File: src/rtl/vector_mac_pipe.sv
// rtl/vector_mac_pipe.sv - pipelined LANES-wide multiplier with elementwise and dot-accumulate modes; optional macro VMUL_SIGNED_EN
module vector_mac_pipe #(
  parameter int LANES     = 4,
  parameter int WIDTH     = 8,
  parameter int ACC_WIDTH = 2*WIDTH+8
) (
  input  logic                     clk,
  input  logic                     rst_n,
  input  logic                     in_valid,
  output logic                     in_ready,
  input  logic [LANES*WIDTH-1:0]   in_a,
  input  logic [LANES*WIDTH-1:0]   in_b,
  input  logic                     in_mode,
  input  logic                     in_last,
  output logic                     out_valid,
  input  logic                     out_ready,
  output logic [LANES*2*WIDTH-1:0] out_prod,
  output logic [ACC_WIDTH-1:0]     out_dot,
  output logic                     out_mode,
  output logic [7:0]               out_beats
);

  localparam int PW = 2*WIDTH;

  logic                 stall;
  logic [LANES*PW-1:0]  mul_prod;
  logic [LANES*PW-1:0]  s1_prod;
  logic                 s1_valid;
  logic                 s1_mode;
  logic                 s1_last;
  logic [ACC_WIDTH-1:0] acc;
  logic [ACC_WIDTH-1:0] lane_sum;
  logic [7:0]           beat_cnt;
  logic [7:0]           beat_inc;

  // A presented result that is not taken freezes the whole pipe
  assign stall    = out_valid && !out_ready;
  assign in_ready = !stall;

  // Full-width product of every lane for the beat on the input port
  always_comb begin
    mul_prod = '0;
    for (int i = 0; i < LANES; i++) begin
`ifdef VMUL_SIGNED_EN
      mul_prod[i*PW +: PW] = PW'($signed(in_a[i*WIDTH +: WIDTH])) *
                             PW'($signed(in_b[i*WIDTH +: WIDTH]));
`else
      mul_prod[i*PW +: PW] = PW'(in_a[i*WIDTH +: WIDTH]) *
                             PW'(in_b[i*WIDTH +: WIDTH]);
`endif
    end
  end

  // Sum of the registered lane products, extended to accumulator width
  always_comb begin
    lane_sum = '0;
    for (int i = 0; i < LANES; i++) begin
`ifdef VMUL_SIGNED_EN
      lane_sum = lane_sum + ACC_WIDTH'($signed(s1_prod[i*PW +: PW]));
`else
      lane_sum = lane_sum + ACC_WIDTH'(s1_prod[i*PW +: PW]);
`endif
    end
  end

  // Beat counter advance, sticking at 255
  assign beat_inc = (beat_cnt == 8'hFF) ? 8'hFF : beat_cnt + 8'd1;

  // Stage 1: capture products and beat attributes unless stalled
  always_ff @(posedge clk or negedge rst_n) begin
    if (!rst_n) begin
      s1_valid <= 1'b0;
      s1_mode  <= 1'b0;
      s1_last  <= 1'b0;
      s1_prod  <= '0;
    end else if (!stall) begin
      s1_valid <= in_valid;
      s1_mode  <= in_mode;
      s1_last  <= in_last;
      s1_prod  <= mul_prod;
    end
  end

  // Stage 2: present elementwise results, accumulate dot beats, emit on last
  always_ff @(posedge clk or negedge rst_n) begin
    if (!rst_n) begin
      out_valid <= 1'b0;
      out_prod  <= '0;
      out_dot   <= '0;
      out_mode  <= 1'b0;
      out_beats <= 8'd0;
      acc       <= '0;
      beat_cnt  <= 8'd0;
    end else if (!stall) begin
      out_valid <= 1'b0;
      if (s1_valid) begin
        if (!s1_mode) begin
          out_valid <= 1'b1;
          out_prod  <= s1_prod;
          out_mode  <= 1'b0;
        end else if (s1_last) begin
          out_valid <= 1'b1;
          out_prod  <= s1_prod;
          out_mode  <= 1'b1;
          out_dot   <= acc + lane_sum;
          out_beats <= beat_inc;
          acc       <= '0;
          beat_cnt  <= 8'd0;
        end else begin
          acc       <= acc + lane_sum;
          beat_cnt  <= beat_inc;
        end
      end
    end
  end

endmodule

File: config.mk
export PLATFORM = asap7
export DESIGN_NAME = vector_mac_pipe
export DESIGN_NICKNAME = d
export VERILOG_FILES = /design/src/rtl/vector_mac_pipe.sv
export SDC_FILE = /design/constraint.sdc
export NUM_CORES = 1
export LEC_CHECK = 0
export ABC_CLOCK_PERIOD_IN_PS = 870
export BUFFER_PORTS_ARGS = -buffer_cell BUFx2_ASAP7_75t_R
export CORE_MARGIN = 1.5
export CORE_UTILIZATION = 55
export CORNER = BC
export CTS_CLUSTER_DIAMETER = 8
export CTS_CLUSTER_SIZE = 30
export DETAILED_ROUTE_END_ITERATION = 10
export GPL_TIMING_DRIVEN = 0
export PLACE_DENSITY = 0.76
export SKIP_LAST_GASP = 1
export SLEW_MARGIN = 20
export SYNTH_ARGS = -nofsm -noshare
export SYNTH_HDL_FRONTEND = slang
export SYNTH_SLANG_ARGS = --single-unit
File: constraint.sdc
# times in ps, capacitances in fF
create_clock -name clk -period 870 [get_ports clk]
set_input_delay 217.5 -clock clk [delete_from_list [all_inputs] [get_ports clk]]
set_output_delay 217.5 -clock clk [all_outputs]
set_load 2 [all_outputs]
==> flow_metrics.tcl, run 1 <==
set metrics [dict create \
    outcome "finished clean" \
    globalplace.congestion 0.624 \
    grtUsageTotal 0.112 \
    syn_inst 2216 \
    grt_pass1_vias 18254 \
    numClockSinks 197 \
    fin_hold_ws_ps 38.2 \
    first_pass_iters 4 \
    grt_pass1_wl_um 9420 \
    drt-vias-per-instance 7.06 \
    fill_cells 2582 \
    cts_setup_buffers 0 \
    path_max_fanout 10 \
    fp.dieW_um 25.5 \
    hold_viol 0 \
    drv_slew 0 \
    routedWlPerCell_um 2.15 \
    period_minus_slack_ps 658 \
    fmax_mhz 1520 \
    synth_area_um2 278 \
    crit_arrival_ps 702 \
    yosys-top-cells-count "INVx1, AND2x2, DFFASRHQNx1, FAx1, XNOR2x2" \
    yosys_register_bits 197 \
    synthArstFlopShare 1.00 \
    synth_top_area_frac 0.269 \
    grt_max_degree 74 \
    drt_wl_total_um 5930 \
    maxCapViolations 0 \
    fin_cells 2756 \
    nNetsFinal 2835 \
    grt_overflow 0 \
    clock_path_buffers 2 \
    start_util 0.560 \
    vias 19448 \
    core.rowCount 82 \
    dpl.hpwl_um 4920 \
    yosys-top-cells-area "DFFASRHQNx1, FAx1, AND2x2" \
    hold_path.class "register to register" \
    place_inst 2724 \
    ys_warn_count 1 \
    cts_tree "done" \
    finalSetupViolCount 0 \
    root_buffer "BUFx8" \
    synth_top_area_cell "DFFASRHQNx1" \
    cts_inserted_buffers 17 \
    ys_types 40 \
    clk_pin_slew_ps 12 \
    syn_area_per_cell_um2 0.125 \
    critPathLaunchType "primary input" \
    coreArea_um2 496 \
    cpPeakStageDelay_ps 85 \
    insertedDiodeCount 0 \
    path_common_cell "FAx1" \
    die_y_um 25.5 \
    die_area_um2 649 \
    drive_above_1_share 0.416 \
    post_cts_resized 0 \
    postRouteAntennaNets 0 \
    worstMarginPinSlew_ps 147 \
    synth_ff_type "DFFASRHQNx1" \
    max_slew_margin 0.541 \
    area_growth_pct 12.1 \
    cts_hold_buf 0 \
    rsz0062_at_grt "false" \
    cp_cell_sequence "BUFx2 > BUFx2 > AND2x2 > FAx1 > INVx1 > FAx1 > INVx1 > FAx1 > INVx1 > FAx1 > OR3x1 > OA211x2 > AO32x1 > OR4x1 > AND4x1 > AND2x2 > XOR2x2 > AO21x1" \
    tns_ps 0 \
    endpoint_kind "register" \
    synth.most_common_cell "INVx1" \
    slowest_stage "FAx1" \
    ios 169 \
    critPathRequiredTime_ps 914 \
    first_iter_violations 560 \
    period_share 0.756 \
    drc_errors 0 \
    htreeDepth 4 \
    clk_latency_ps 64 \
    synth-seq-area-share 0.269 \
    fin_skew_ps 6.51 \
    io_buffers 145 \
    critical_path_class "primary input to register" \
]
==> placed cells by master (no fill, tap or decap), drive strengths merged, types with 6 or more instances in the layout <==
master     netlist  routed
AND3            44      44
OAI21           11      11
OA21           148     148
CKINVDC          0       7
OA211           30      30
OR2             44      44
DFFASRHQN      197     197
BUF            104     269
INV            463     471
AND2           284     284
NAND2           93      93
AND4             8       8
AO21            81      81
AO221           11      11
OR3            101     101
AO22             6       6
OR4             16      16
FA             186     186
XNOR2          149     149
TIEHI            1     197
OA22             8       8
OAI22           14      14
AOI21           18      18
XOR2            63      63
NOR2            50      50
MAJ             61      61
==> cell families (layout without fill, tap and decap cells) <==
family / count (synthesis) / count (layout) / share of synthesized area
other: 1 / 197 / 0.000157
AND/OR/NAND/NOR: 650 / 650 / 0.208
flip-flops: 197 / 197 / 0.269
XOR/XNOR: 212 / 212 / 0.122
AO/OA/AOI/OAI: 342 / 342 / 0.135
buffers and inverters: 567 / 747 / 0.101
adder cells (fa/ha/maj): 247 / 247 / 0.165
==> critical path: cells and delay by family <==
kind | cells | cell delay [ps]
xor+xnor | 1 | 23
compound gates | 3 | 70
fa+ha+maj | 4 | 196
simple gates | 5 | 113
buf+inv | 5 | 79
==> routing by layer <==
layer	routed length, µm	global-route usage
M7	0	0
M6	0	0
M5	127	0.0163
M4	742	0.0260
M3	3060	0.240
M2	2000	0.261
==> flip-flops by register name, indices dropped and copies added (netlist names) <==
name       count
acc           24
s1_mode        1
out_dot       24
out_prod      64
out_beats      8
out_mode       1
beat_cnt       8
out_valid      1
s1_prod       64
s1_valid       1
s1_last        1
==> final timing paths <==
path / startpoint / endpoint / slack [ps] / cells after the start
max: in_b[18] / s1_prod[45] / 212 / 18
min: s1_prod[18] / s1_prod[18] / 38 / 1
max reg2reg: s1_prod[17] / out_dot[23] / 382 / 19
min reg2reg: s1_prod[18] / s1_prod[18] / 38 / 1
max in group asynchronous: rst_n / out_prod[58] / 611 / 3
min in group asynchronous: rst_n / out_prod[29] / 168 / 2
==> layout make-up <==
type	count	area, µm²	share of cell area
Clock buffer	17	5.31	0.0170
Clock inverter	15	3.27	0.0105
Timing Repair Buffer	148	11.6	0.0372
Multi-Input combinational cell	1451	175	0.563
Buffer	104	7.70	0.0247
Sequential cell	197	74.7	0.240
Tie cell	197	8.62	0.0277
Tap cell	164	4.78	0.0154
Inverter	463	20.3	0.0651
==> through the flow <==
| step | area (µm²) | utilization | worst slack [ps] |
|---|---|---|---|
| finish | 311 | 0.627 | 212 |
| CTS | 311 | 0.627 | 214 |
| global route | 311 | 0.627 | 192 |
| floorplan | 286 | - | 203 |
| detailed placement | 303 | 0.610 | 152 |
| global placement | 302 | 0.608 | 163 |
Power of run 1 is not shown: default switching activity piles up to over one toggle a cycle in this logic, so the estimate is an artifact.
==> run 2, diff against run 1 <==
--- a/config.mk
+++ b/config.mk
@@ -5,7 +5,7 @@
 export SDC_FILE = /design/constraint.sdc
 export NUM_CORES = 1
 export LEC_CHECK = 0
-export ABC_CLOCK_PERIOD_IN_PS = 870
+export ABC_CLOCK_PERIOD_IN_PS = 551
 export BUFFER_PORTS_ARGS = -buffer_cell BUFx2_ASAP7_75t_R
 export CORE_MARGIN = 1.5
 export CORE_UTILIZATION = 55
@@ -14,7 +14,7 @@
 export CTS_CLUSTER_SIZE = 30
 export DETAILED_ROUTE_END_ITERATION = 10
 export GPL_TIMING_DRIVEN = 0
-export PLACE_DENSITY = 0.76
+export PLACE_DENSITY = 0.79
 export SKIP_LAST_GASP = 1
 export SLEW_MARGIN = 20
 export SYNTH_ARGS = -nofsm -noshare
==> constraint.sdc (replaced) <==
# times in ps, capacitances in fF
create_clock -name clk -period 551 [get_ports clk]
set_input_delay 137.75 -clock clk [delete_from_list [all_inputs] [get_ports clk]]
set_output_delay 137.75 -clock clk [all_outputs]
set_load 2 [all_outputs]
==> run 2 against run 1 <==
Compared with the run above:
- clock-buffer cell count rose by 1
- clock skew rose by 4.2 ps
- flip-flop and latch count did not move
- utilization up 1.3 points
- final area increased by 2.1%
- non-clock buffer count increased by 18
- global-route usage decreased by 0.055 points
==> flow_metrics.tcl, run 2 (synthesis results as in run 1) <==
set metrics [dict create \
    critical_path_class "primary input to register" \
    busiest_layer "M2" \
    grt_pass1_wl_um 9380 \
    m2_length_um 1920 \
    grt_pass1_vias 18344 \
    numClockSinks 197 \
    reg_top3 "out_prod: 64 flops, s1_prod: 64 flops" \
    die_area_um2 649 \
    clk_latency_ps 66 \
    crit_arrival_ps 587 \
    cpPeakStageDelay_ps 48 \
    area_growth_pct 14.4 \
    root_buffer "BUFx8" \
    r2r_start "s1_prod[33]" \
    fp.dieW_um 25.5 \
    wl_m4_um 794 \
    r2r-end "out_dot[23]" \
    multiInputGateArea_um2 177 \
    postRouteAntennaNets 0 \
    fmax_mhz 1850 \
    path_max_fanout 10 \
    fin_cells 2774 \
    crit_start "in_a[17]" \
    cts_inserted_buffers 17 \
    reg2regPathDepth 19 \
    period_minus_slack_ps 541 \
    worstMarginPinSlew_ps 116 \
    htreeDepth 4 \
    clk_pin_slew_ps 13 \
    m2_usage 0.254 \
    hold_viol 0 \
    path_common_cell "FAx1" \
    use_m4 0.0297 \
    fill_cells 2523 \
    ios 169 \
    drv_slew 0 \
    crit_buf_inv 5 \
    routedWlPerCell_um 2.14 \
    drt_wl_total_um 5950 \
    period_share 0.982 \
    io_buffers 145 \
    cts_hold_buf 0 \
    die_y_um 25.5 \
    drive_above_1_share 0.420 \
    finalSetupViolCount 0 \
    dpl.hpwl_um 4920 \
    drc_errors 0 \
    critPathRequiredTime_ps 597 \
    first_iter_violations 485 \
    final_cell_mix "INVx1, AND2x2, BUFx2" \
    grt_overflow 0 \
    fin_skew_ps 10.7 \
    place_inst 2724 \
    clock_path_buffers 2 \
    m3_usage 0.235 \
    vias 19620 \
    cts_tree "done" \
    nNetsFinal 2853 \
    slowest_stage "FAx1" \
    core.rowCount 82 \
    final_common_cell "INVx1" \
    drt-vias-per-instance 7.07 \
    fin_ws_ps 9.84 \
    first_pass_iters 4 \
    fin_hold_ws_ps 38.8 \
    area.sequential_um2 74.7 \
    r2r_slack_ps 56 \
    critPathTopFamily "adder cells" \
    dp_slack_ps -65.9 \
    grt_max_degree 79 \
    start_util 0.560 \
    cp.depth 21 \
    maxCapViolations 0 \
    critPathLaunchType "primary input" \
    crit_end "s1_prod[45]" \
    hold_path.class "register to register" \
    cp_cell_sequence "BUFx2 > BUFx6f > AND2x4 > AND3x4 > FAx1 > XOR2x2 > FAx1 > INVx1 > FAx1 > INVx1 > FAx1 > INVx1 > FAx1 > MAJx2 > AO221x1 > AO32x1 > OR4x1 > AND4x1 > AND2x2 > XOR2x2 > AO21x1" \
    coreArea_um2 496 \
    endpoint_kind "register" \
    rsz0062_at_grt "true" \
    outcome "finished clean" \
    globalplace.congestion 0.639 \
    insertedDiodeCount 0 \
    grtUsageTotal 0.111 \
    wl_m3_um 3050 \
    max_slew_margin 0.637 \
    utilization 0.640 \
]
## run 2: final cells by class
cell class | count | area share
repair buffers | 166 | 0.0416
flip-flops and latches | 197 | 0.235
tie cells | 197 | 0.0271
well taps | 164 | 0.0150
multi-input cells | 1451 | 0.556
inverters | 463 | 0.0637
clock inverters | 14 | 0.00936
clock buffers | 18 | 0.0174
plain buffers | 104 | 0.0346
## run 2: repair_timing
item	CTS	global route
setup buffers	2	16
endpoints found under the setup margin	1	6
pin swaps	1	10
resized for setup	0	0
## run 2: worst min path at each step
stage	start	endpoint	cells past startpoint
5_1_grt	s1_prod[2]	s1_prod[2]	1
3_5_place_dp	s1_prod[2]	s1_prod[2]	1
4_1_cts	s1_prod[2]	s1_prod[2]	1
6_report	s1_prod[18]	s1_prod[18]	1
3_3_place_gp	s1_prod[2]	s1_prod[2]	1
2_1_floorplan	s1_prod[2]	s1_prod[2]	1
## run 2: metal layers
| layer | vias to the layer above | share of wire |
|---|---|---|
| M4 | 160 | 0.13 |
| M6 | 6 | 0.0010 |
| M5 | 11 | 0.026 |
| M3 | 1380 | 0.51 |
| M7 | - | 0.0022 |
| M2 | 11057 | 0.32 |
| M1 | 7006 | - |
## run 2: through the flow
| stage | instance area [µm²] | setup TNS [ps] |
|---|---|---|
| 2_1_floorplan | 291 | -41.7 |
| 3_3_place_gp | 307 | -598 |
| 3_5_place_dp | 308 | -701 |
| 4_1_cts | 316 | 0 |
| 5_1_grt | 318 | -5.70 |
| 6_report | 318 | 0 |
Power of run 2 is left out for the same reason.
==> run 3, diff against run 2 <==
--- a/config.mk
+++ b/config.mk
@@ -5,8 +5,9 @@
 export SDC_FILE = /design/constraint.sdc
 export NUM_CORES = 1
 export LEC_CHECK = 0
-export ABC_CLOCK_PERIOD_IN_PS = 551
+export ABC_CLOCK_PERIOD_IN_PS = 470
 export BUFFER_PORTS_ARGS = -buffer_cell BUFx2_ASAP7_75t_R
+export CORE_ASPECT_RATIO = 0.9
 export CORE_MARGIN = 1.5
 export CORE_UTILIZATION = 55
 export CORNER = BC
==> constraint.sdc (replaced) <==
# times in ps, capacitances in fF
create_clock -name clk -period 470 [get_ports clk]
set_input_delay 117.5 -clock clk [delete_from_list [all_inputs] [get_ports clk]]
set_output_delay 117.5 -clock clk [all_outputs]
set_load 2 [all_outputs]
==> run 3 against run 2 <==
Compared with the run above:
- the flow now finishes with violations (negative setup slack)
- setup slack got worse by 45 ps
- via count rose by 2.7%
- non-clock buffer count rose by 120
- clock skew fell by 4.6 ps
- sequential share of layout area fell by 1.1 points
- final area rose by 5.0%
- register-to-register slack got worse by 42 ps
- global-route usage rose by 0.42 points
- wire length rose by 4.6%
- clock-buffer cell count rose by 1
==> flow_metrics.tcl, run 3 (synthesis results as in run 1) <==
set metrics [dict create \
    cpPeakStageDelay_ps 45 \
    fmax_mhz 1980 \
    die_area_um2 649 \
    multiInputGateArea_um2 179 \
    fin_skew_ps 6.07 \
    cts_inserted_buffers 17 \
    numClockSinks 197 \
    grt_overflow 0 \
    clock_path_buffers 2 \
    vias 20147 \
    drive_above_1_share 0.449 \
    cp_cell_sequence "BUFx12f > BUFx12f > AND2x4 > AND3x4 > FAx1 > XOR2x2 > FAx1 > INVx1 > FAx1 > INVx1 > FAx1 > INVx1 > FAx1 > MAJx2 > AO221x1 > AO32x1 > OR4x1 > AND4x1 > AND2x2 > XOR2x2 > AO21x1" \
    htreeDepth 4 \
    final_common_cell "INVx1" \
    area_growth_pct 20.1 \
    core.rowCount 78 \
    nNetsFinal 2973 \
    cts_tree "done" \
    coreArea_um2 498 \
    path_max_fanout 5 \
    area.sequential_um2 74.7 \
    crit_arrival_ps 548 \
    die_y_um 24.3 \
    clk_pin_slew_ps 13 \
    first_iter_violations 706 \
    critical_path_class "primary input to register" \
    routedWlPerCell_um 2.16 \
    start_util 0.558 \
    fp.dieW_um 26.7 \
    dp_slack_ps -123 \
    insertedDiodeCount 0 \
    fin_ws_ps -35.5 \
    drt_wl_total_um 6220 \
    grtUsageTotal 0.115 \
    worstMarginPinSlew_ps 156 \
    dpl.hpwl_um 4910 \
    fin_hold_ws_ps 38.6 \
    period_minus_slack_ps 505 \
    grt_pass1_vias 18897 \
    finalSetupViolCount 10 \
    path_common_cell "FAx1" \
    clk_latency_ps 63 \
    reg_top3 "out_prod: 64 flops, s1_prod: 64 flops" \
    critPathLaunchType "primary input" \
    grt_max_degree 74 \
    final_cell_mix "INVx1, AND2x2, DFFASRHQNx1, TIEHIx1, FAx1" \
    critPathRequiredTime_ps 512 \
    grt_pass1_wl_um 9740 \
    rsz0062_at_grt "true" \
    ios 169 \
    endpoint_kind "register" \
    drt-vias-per-instance 6.98 \
    drv_slew 0 \
    globalplace.congestion 0.600 \
    postRouteAntennaNets 0 \
    place_inst 2715 \
    slowest_stage "FAx1" \
    hold_path.class "register to register" \
    fill_cells 2379 \
    outcome "finished with violations" \
    io_buffers 145 \
    max_slew_margin 0.512 \
    first_pass_iters 4 \
    maxCapViolations 0 \
    hold_viol 0 \
    fin_cells 2886 \
    violations "negative setup slack" \
    drc_errors 0 \
    root_buffer "BUFx8" \
    period_share 1.08 \
]
run 3: cell types whose count changed in the layout (fill, tap and decap cells not counted), moves of 3 or more:
cell | previous run | this run
AND2x2 | 259 | 226
AND2x4 | 25 | 58
BUFx12f | 16 | 32
BUFx2 | 222 | 183
BUFx3 | 22 | 149
BUFx4f | 2 | 7
BUFx6f | 4 | 15
INVx1 | 463 | 460
INVx2 | 0 | 3
run 3: worst paths after layout:
path	from	endpoint	slack, ps	cells past startpoint
worst max-delay path	in_a[17]	s1_prod[45]	-35	21
worst min-delay path	s1_prod[2]	s1_prod[2]	39	1
worst max register to register	s1_prod[28]	out_dot[23]	14	15
worst min register to register	s1_prod[2]	s1_prod[2]	39	1
max in group asynchronous	rst_n	s1_prod[55]	307	2
min in group asynchronous	rst_n	out_prod[29]	62	1
run 3: cell type report:
class                      instances  area share
inverter                         463      0.0608
tap                              156      0.0136
clock inverter                    13     0.00721
multi-input combinational       1451       0.536
buffer                           101      0.0377
tie                              197      0.0258
sequential                       197       0.224
timing repair buffer             289      0.0782
clock buffer                      19      0.0166
run 3: what timing repair did:
action | 4_1_cts | 5_1_grt
gates cloned | 3 | 0
pin swaps | 108 | 91
resized for setup | 81 | 9
endpoints found under the hold margin | 0 | 0
setup buffers | 99 | 40
setup endpoints to repair | 23 | 21
hold buffers | 0 | 0
run 3: metal layers:
| metal | global-route usage | vias to the layer above | routed length (µm) |
|---|---|---|---|
| M1 | - | 7246 | - |
| M2 | 0.271 | 11277 | 2030 |
| M3 | 0.242 | 1487 | 3160 |
| M4 | 0.0329 | 135 | 892 |
| M5 | 0.0160 | 2 | 132 |
| M6 | 0 | 0 | 0 |
| M7 | 0 | - | 0 |
run 3: critical path: cells and delay by family:
family / cells / cell delay (ps)
and+or+nand+nor: 5 / 91
adders and majority gates: 6 / 149
buffers and inverters: 5 / 64
AOI/OAI and AO/OA: 3 / 65
xor gates and xnor gates: 2 / 58
run 3: per-stage QoR:
| stage | utilization | instance area, µm² | setup TNS (ps) |
|---|---|---|---|
| 3_3_place_gp | 0.621 | 309 | -2006 |
| 2_1_floorplan | - | 294 | -936 |
| 6_report | 0.670 | 334 | -111 |
| 4_1_cts | 0.663 | 330 | -94.2 |
| 3_5_place_dp | 0.622 | 310 | -2205 |
| 5_1_grt | 0.670 | 334 | -269 |
Power of run 3 is left out for the same reason.
